==> config.mk <==
export PLATFORM = asap7
export DESIGN_NAME = mux_n_1_scan
export DESIGN_NICKNAME = d
export VERILOG_FILES = /design/src/rtl/mux_n_1_scan.sv
export SDC_FILE = /design/constraint.sdc
export NUM_CORES = 1
export LEC_CHECK = 0
export ABC_AREA = 1
export ABC_CLOCK_PERIOD_IN_PS = 160
export BUFFER_PORTS_ARGS = -buffer_cell BUFx2_ASAP7_75t_R
export CAP_MARGIN = 20
export CORE_MARGIN = 1
export CORE_UTILIZATION = 39
export CORNER = BC
export DETAILED_ROUTE_END_ITERATION = 12
export HOLD_SLACK_MARGIN = 3.0
export PLACE_DENSITY_LB_ADDON = 0.12
export SYNTH_ARGS = -nofsm -noshare
export SYNTH_HDL_FRONTEND = slang
export SYNTH_SLANG_ARGS = --single-unit
==> constraint.sdc <==
# times in ps, capacitances in fF
create_clock -name clk -period 160 [get_ports clk]
set_input_delay 16 -clock clk [delete_from_list [all_inputs] [get_ports clk]]
set_output_delay 16 -clock clk [all_outputs]
set_load 2 [all_outputs]
==> src/rtl/mux_n_1_scan.sv <==
// mux_n_1_scan -- parametrised N:1 registered multiplexer with manual and scan modes.
//
// One input channel is selected and registered on each in_valid cycle.
// In MANUAL mode the channel comes from s. In SCAN mode an internal counter
// steps through channels 0..CHANNELS-1, advancing once per sample.
// There is one clock of latency.
//
// Optional feature: define MUX_PARITY_EN to add the y_par output. y_par is
// the even parity of y (^y) and is registered together with y.
//
// Ports
//   clk       rising-edge clock
//   rst_n     asynchronous active-low reset
//   mode      0 = MANUAL, 1 = SCAN
//   s         channel select, used in MANUAL mode only
//   d         packed channels; channel k = d[k*WIDTH +: WIDTH]
//   in_valid  sample strobe
//   y         registered selected data
//   y_valid   high for one cycle after each in_valid cycle
//   y_ch      index of the channel that produced y
//   y_err     the MANUAL select was >= CHANNELS
//   y_par     even parity of y (only with MUX_PARITY_EN)
//
// Mode FSM
//   state     | meaning
//   ST_MANUAL | channel index taken from s; scan counter frozen
//   ST_SCAN   | channel index taken from scan counter
module mux_n_1_scan #(
   parameter int WIDTH    = 3,
   parameter int CHANNELS = 8,
   localparam int SEL_W   = $clog2(CHANNELS)
) (
   input  logic                      clk,
   input  logic                      rst_n,
   input  logic                      mode,
   input  logic [SEL_W-1:0]          s,
   input  logic [CHANNELS*WIDTH-1:0] d,
   input  logic                      in_valid,
   output logic [WIDTH-1:0]          y,
   output logic                      y_valid,
   output logic [SEL_W-1:0]          y_ch,
`ifdef MUX_PARITY_EN
   output logic                      y_err,
   output logic                      y_par
`else
   output logic                      y_err
`endif
);

   localparam logic [SEL_W:0]   CH_LIM  = (SEL_W+1)'(CHANNELS);
   localparam logic [SEL_W-1:0] CH_LAST = SEL_W'(CHANNELS - 1);

   typedef enum logic {
      ST_MANUAL = 1'b0,
      ST_SCAN   = 1'b1
   } state_t;

   state_t             state_q;
   state_t             state_d;
   logic [SEL_W-1:0]   scan_cnt;
   logic [SEL_W-1:0]   scan_cnt_d;
   logic [SEL_W-1:0]   idx;
   logic               idx_bad;
   logic               scan_entry;
   logic [WIDTH-1:0]   sel_data;

   always_ff @(posedge clk or negedge rst_n) begin
      if (!rst_n) begin
         state_q  <= ST_MANUAL;
         scan_cnt <= '0;
      end else begin
         state_q  <= state_d;
         scan_cnt <= scan_cnt_d;
      end
   end

   // The live mode input decides the current cycle, so a sample taken on
   // the mode-change cycle already uses the new mode.
   always_comb begin
      state_d    = mode ? ST_SCAN : ST_MANUAL;
      scan_entry = (state_d == ST_SCAN) && (state_q == ST_MANUAL);
      idx        = s;
      idx_bad    = 1'b0;
      scan_cnt_d = scan_cnt;

      if (state_d == ST_SCAN) begin
         // On the entry cycle the counter is treated as already cleared.
         idx = scan_entry ? '0 : scan_cnt;
         if (scan_entry) scan_cnt_d = '0;
         if (in_valid) scan_cnt_d = (idx == CH_LAST) ? '0 : idx + 1'b1;
      end else begin
         idx_bad = ({1'b0, s} >= CH_LIM);
      end
   end

   // Out-of-range indices match no channel, so the selected data is zero.
   always_comb begin
      sel_data = '0;
      for (int k = 0; k < CHANNELS; k++) begin
         if (idx == SEL_W'(k)) sel_data = d[k*WIDTH +: WIDTH];
      end
   end

   always_ff @(posedge clk or negedge rst_n) begin
      if (!rst_n) begin
         y       <= '0;
         y_valid <= 1'b0;
         y_ch    <= '0;
         y_err   <= 1'b0;
      end else begin
         y_valid <= in_valid;
         if (in_valid) begin
            y     <= sel_data;
            y_ch  <= idx;
            y_err <= idx_bad;
         end
      end
   end

`ifdef MUX_PARITY_EN
   // sel_data is already zero on an error, so the parity is zero as well.
   always_ff @(posedge clk or negedge rst_n) begin
      if (!rst_n) begin
         y_par <= 1'b0;
      end else if (in_valid) begin
         y_par <= ^sel_data;
      end
   end
`endif

endmodule

==> metrics, run 1 <==
share of the yosys chip area belonging to registers 0.285; Starting Density 0.407; net switching power of the design 162 uW; routed via count 1087; final-report hold violation count 0; final total power 415 uW; area overhead of the layout relative to synthesis 36.3%; post-detailed-route count of antenna-violating nets 0; post-route setup slack -19.3 ps; DRC Markers 0; Worst Clk Skew 1.83 ps; upper clock frequency limit 5580 MHz; run status complete, but fails checks; commonest non-fill, non-tap cells in the layout BUFx2, INVx1, BUFx3; Yosys warning count 1; quantity of I/O buffers inserted on ports 37; category of the most critical setup path reg -> reg; post-synthesis instance area 14.6 sq um; Slew headroom 0.844; register-to-register setup slack -19 ps; number of global-route vias before repair 1163; failing checks negative setup slack; maximum fanout count along the critical path 7; 1st-pass router iterations 2; RSZ-0062 raised after global routing true; clock-pin slew on the worst setup and hold paths 15 ps; number of max-slew violations in the final report 0; commonest non-fill, non-tap cell in the layout BUFx2; Top Ports 39; clock share of power 0.161; floorplan die width 8.13 microns; die outline area 66.0 sq um; Nets 202; startpoint class of the critical path flop; Critical Path Sink Type flop; vias per cell 5.08; combinational power share 0.524; path category of the worst min-delay check in -> reg; number of failing setup endpoints in the final timing report 3; Critical Path AT 194 ps; Period minus WS final 179 ps; mean cell area of the mapped netlist 0.134 sq um; number of design-rule violations left by the first detailed-router iteration 21; global-route usage over all layers 0.0557; HPWL Detailed 243 microns; share of total power in sequential cells 0.315; max-cap violation count 0; fraction of layout instances using a drive strength above 1 0.453; WP data required 175 ps; Detailed Route WL 277 microns; final clock period utilization by the worst path 1.12; Row Count 22; largest net degree at the start of global routing 14; #FFs+latches synth 11; H-tree Lvls 1; CTS sink count 11; first-pass GRT wire length 467 microns; wire per inst 1.29 microns; WHS 3.77 ps; CTS Root Buffer Type BUFx2; unique cell type count in the Yosys netlist 29; Leak Pwr 0.0103 uW; placeable core region 35.9 sq um; internal power 252 uW; Slew @ Worst Pin 50.0 ps; count of inserted antenna diode cells 0; Power Density 20800 mW/mm^2; clock tree from TritonCTS built; number of standard cells after synthesis 109; Num CTS Buffers 3; gr ovfl total 0; Resize count post-CTS 0; latest clock arrival within the worst-skew pair 29 ps; Die Y 8.13 microns; switch share 0.391; clock tree buffer depth 2; gp weighted congestion 0.474; Max VDD drop 0.00524 V
## logic make-up after synthesis
kind of cell	share of synthesized area
buf+inv	0.127
other cells	0.00598
xor+xnor	0.0219
flops	0.285
compound gates	0.165
simple gates	0.394
## synthesized netlist by cell type
cell type,number,area share
INVx1,14,0.042
DFFASRHQNx1,11,0.28
NAND3x1,11,0.12
NAND2x1,10,0.060
OAI21x1,8,0.064
AND3x1,7,0.042
NOR2x1,6,0.036
AOI21x1,5,0.040
NAND2x2,4,0.040
AO21x1,3,0.018
AOI211x1,3,0.036
NOR2x2,3,0.030
NOR3x1,3,0.033
AND2x2,2,0.012
BUFx2,2,0.010
BUFx6f,2,0.020
INVx3,2,0.010
OR2x2,2,0.012
AND2x4,1,0.010
BUFx12f,1,0.018
BUFx4f,1,0.0080
INVx2,1,0.0040
INVx4,1,0.0060
INVx8,1,0.010
OA211x2,1,0.0080
TIEHIx1,1,0.0030
TIELOx1,1,0.0030
XNOR2x2,1,0.011
XOR2x2,1,0.011
## per-layer routing
metal / track usage / vias up / routed length, microns
M1: - / 454 / -
M2: 0.109 / 553 / 100
M3: 0.106 / 57 / 127
M4: 0.0200 / 23 / 23
M5: 0.0393 / 0 / 25
M6: 0 / 0 / 0
M7: 0 / - / 0
## metrics by stage
| step | setup TNS [ps] | worst slack [ps] | instance area, sq um | utilization | std cells |
|---|---|---|---|---|---|
| floorplan | -28.4 | -9.64 | 15.1 | - | 119 |
| global placement | -53.3 | -18.5 | 19.3 | 0.536 | 205 |
| detailed placement | -58.1 | -20.6 | 19.3 | 0.536 | 205 |
| CTS | -55.5 | -18.8 | 19.9 | 0.555 | 214 |
| global route | -71.9 | -24.3 | 19.9 | 0.555 | 214 |
| finish | -53.9 | -19.3 | 19.9 | 0.555 | 214 |
## repair_timing
action | 4_1_cts | 5_1_grt
pin swaps | 12 | 10
hold endpoints to repair | 12 | 0
setup endpoints to repair | 3 | 3
setup buffers | 2 | 0
hold buffers | 3 | 0
## final timing paths
| check | start | end | depth (start not counted) |
|---|---|---|---|
| worst max-delay path | state_q | y[1] | 6 |
| worst min-delay path | d[0] | y[0] | 3 |
| worst max register to register | state_q | y[1] | 6 |
| worst min register to register | y[0] | y[0] | 3 |
| max in group asynchronous | rst_n | state_q | 3 |
| min in group asynchronous | rst_n | y_ch[2] | 3 |
## final cells by class
type	instances	area, sq um
Timing Repair Buffer	53	4.11
Inverter	19	1.05
Fill cell	215	16.0
Tap cell	44	1.28
Tie cell	12	0.525
Multi-Input combinational cell	71	8.51
Sequential cell	11	4.17
Clock buffer	4	0.292
## flip-flops by register name, indices dropped and copies added (netlist names)
name	flops
state_q	1
y_valid	1
scan_cnt	3
y_ch	3
y	3
## power groups by stage
stage / registers, uW / clock network (uW) / logic, uW
final: 130 / 66.9 / 217
after floorplan: 133 / 0 / 152
after global routing: 132 / 71.6 / 228
after CTS: 131 / 69.0 / 220
after detailed placement: 133 / 0 / 215
after global placement: 133 / 0 / 213
## worst max-delay path, cell delays in order, from the launching register on
cell,delay [ps]
DFFASRHQNx1,56
OAI21x1,13
OAI21x1,11
BUFx3,23
AND3x1,29
AOI211x1,20
AOI21x1,11
No activity file was read; power rests on OpenSTA's default activity.
==> run 2: changes to the inputs <==
--- a/config.mk
+++ b/config.mk
@@ -7,14 +7,14 @@
 export LEC_CHECK = 0
 export ABC_AREA = 1
 export ABC_CLOCK_PERIOD_IN_PS = 160
-export BUFFER_PORTS_ARGS = -buffer_cell BUFx2_ASAP7_75t_R
-export CAP_MARGIN = 20
 export CORE_MARGIN = 1
 export CORE_UTILIZATION = 39
 export CORNER = BC
 export DETAILED_ROUTE_END_ITERATION = 12
+export DONT_BUFFER_PORTS = 1
 export HOLD_SLACK_MARGIN = 3.0
 export PLACE_DENSITY_LB_ADDON = 0.12
+export SLEW_MARGIN = 15
 export SYNTH_ARGS = -nofsm -noshare
 export SYNTH_HDL_FRONTEND = slang
 export SYNTH_SLANG_ARGS = --single-unit
==> metrics, run 2 (same netlist as run 1, synthesis figures left out) <==
run status complete, but fails checks; failing checks negative hold slack, negative setup slack; Critical path destination y[2]; switch share 0.384 (-0.00701); area overhead of the layout relative to synthesis 25.0%; WP data required 176 ps (about the same); DRC Markers 0 (unchanged); RSZ-0062 raised after global routing true; vias per cell 5.13 (+0.94%); count of inserted antenna diode cells 0 (unchanged); Detail Route M3 WL 118 microns (-7.1%); clock-pin slew on the worst setup and hold paths 15 ps (about the same); final clock period utilization by the worst path 1.08 (-0.0374); die outline area 66.0 sq um (unchanged); Die Y 8.13 microns (unchanged); net switching power of the design 154 uW (-5.4%); Top Ports 39 (unchanged); RR Startpoint state_q; M4 Wirelength 28 microns (+22%); register-to-register setup slack -13 ps (+6 ps); largest net degree at the start of global routing 15 (+1); number of design-rule violations left by the first detailed-router iteration 14 (-33%); max-cap violation count 0 (unchanged); HPWL Detailed 229 microns (-5.6%); 1st-pass router iterations 2 (unchanged); share of total power in sequential cells 0.326 (+0.011); clock share of power 0.168 (+0.007); Largest regs scan_cnt (3), y (3), y_ch (3); Slew @ Worst Pin 36.7 ps (-13.3 ps); latest clock arrival within the worst-skew pair 29 ps (about the same); upper clock frequency limit 5770 MHz (+3.5%); path category of the worst min-delay check in -> reg; WHS -22.2 ps (-26.0 ps); number of failing setup endpoints in the final timing report 4 (+1); number of max-slew violations in the final report 0 (unchanged); post-route setup slack -13.3 ps (+5.98 ps); post-detailed-route count of antenna-violating nets 0 (unchanged); ordered cell list for the critical path OAI21x1 -> NAND2x2 -> INVx3 -> NOR2x2 -> NAND3x1 -> NAND2x1 -> NOR3x1 -> AOI21x1; Row Count 22 (unchanged); routed via count 969 (-11%); gr ovfl total 0 (unchanged); largest incremental delay on the critical path 54 ps (-2 ps); final std cells w/o fill 189 (-12%); clock tree buffer depth 2 (unchanged); fraction of layout instances using a drive strength above 1 0.359 (-0.0943); number of cell instances on the worst register-to-register path 8 (+2); commonest non-fill, non-tap cell in the layout BUFx2; Max VDD drop 0.00485 V (-7.5%); Critical Path AT 189 ps (-6 ps); gp weighted congestion 0.492 (+3.7%); cell total after placement 168 (-18%); Resize count post-CTS 0 (unchanged); slowest cell on the critical path DFFASRHQNx1; quantity of I/O buffers inserted on ports 0 (-100%); category of the most critical setup path reg -> reg; CTS Root Buffer Type BUFx2; CTS sink count 11 (unchanged); startpoint class of the critical path flop; Period minus WS final 173 ps (-5.98 ps); Worst Clk Skew 1.86 ps (+0.0280 ps); clock tree from TritonCTS built; WL M2 103 microns (+3.0%); placeable core region 35.9 sq um (unchanged); CP delay by family, top simple AND/OR/NAND/NOR gates; timing startpoint of the critical path state_q; uppermost metal layer occupied by signal nets M5; combinational power share 0.505 (-0.019); global-route usage over all layers 0.0542 (-0.00142); first-pass GRT wire length 442 microns (-5.4%); maximum fanout count along the critical path 6 (-1); Reg2Reg Capture Point y[2]; Detailed Route WL 277 microns (unchanged); floorplan die width 8.13 microns (unchanged); internal power 246 uW (-2.6%); origin of the worst min-delay path in_valid; Leak Pwr 0.00945 uW (-8.5%); Slew headroom 0.885 (+0.0416); final-report hold violation count 5 (+5); H-tree Lvls 1 (unchanged); Critical Path Sink Type flop; number of global-route vias before repair 987 (-15%); Starting Density 0.407 (unchanged); commonest non-fill, non-tap cells in the layout BUFx2, INVx1, NAND3x1, DFFASRHQNx1, TIEHIx1; Power Density 21800 mW/mm^2 (+5.0%); Num CTS Buffers 3 (unchanged); wire per inst 1.47 microns (+13%); Worst path depth 8 (+2); Nets 177 (-12%); Core Util, Final 0.509 (-0.0459); number of buffers and inverters on the critical path 1 (unchanged)
run 2: changes by cell type in the layout (fill, tap and decap cells not counted), sizes merged:
cell	before	now
BUF	57	32
run 2: final cells by class:
class,instances,area (sq um)
Tie cell,12,0.525
Clock buffer,4,0.292
Tap cell,44,1.28
Fill cell,219,17.6
Timing Repair Buffer,28,2.46
Sequential cell,11,4.17
Inverter,19,1.05
Multi-Input combinational cell,71,8.51
run 2: stage by stage:
| stage | total power (uW) | setup TNS (ps) | hold slack [ps] | cell area, sq um | setup WS [ps] |
|---|---|---|---|---|---|
| floorplan | 285 | -28.4 | -0.903 | 15.1 | -9.64 |
| global placement | 315 | -29.2 | -0.689 | 16.7 | -10.3 |
| detailed placement | 317 | -33.5 | -0.672 | 16.7 | -11.6 |
| CTS | 401 | -36.0 | -27.1 | 18.1 | -12.5 |
| global route | 416 | -63.0 | -26.1 | 18.3 | -19.5 |
| finish | 399 | -39.5 | -22.2 | 18.3 | -13.3 |
run 2: routing by layer:
metal  vias up  GRT usage
M1         404          -
M2         495      0.102
M3          47     0.0959
M4          23     0.0318
M5           0     0.0406
M6           0          0
M7           -          0
run 2: how the worst min path moves through the flow:
| stage | cells after the start | endpoint |
|---|---|---|
| 6_report | 0 | y_valid |
| 5_1_grt | 0 | y_valid |
| 4_1_cts | 0 | y_valid |
| 3_5_place_dp | 0 | y_ch[2] |
| 3_3_place_gp | 0 | y_ch[2] |
| 2_1_floorplan | 0 | scan_cnt[0] |
run 2: worst register-to-register path: cells and delay by family, from the launching register on:
family	cells	stage delay [ps]
AO/OA/AOI/OAI	2	25
flip-flops	1	54
buffers and inverters	1	10
AND/OR/NAND/NOR	5	71
run 2: power groups by stage:
| stage | sequential (uW) | combinational (uW) | clock [uW] |
|---|---|---|---|
| floorplan | 133 | 152 | 0 |
| global placement | 132 | 183 | 0 |
| detailed placement | 133 | 184 | 0 |
| CTS | 131 | 201 | 69.9 |
| global route | 131 | 211 | 73.8 |
| finish | 130 | 202 | 67.3 |
run 2: what timing repair did:
item / 4_1_cts / 5_1_grt
pin swaps: 15 / 7
endpoints found under the hold margin: 21 / 8
setup buffers: 1 / 1
hold buffers: 14 / 1
setup endpoints to repair: 3 / 3
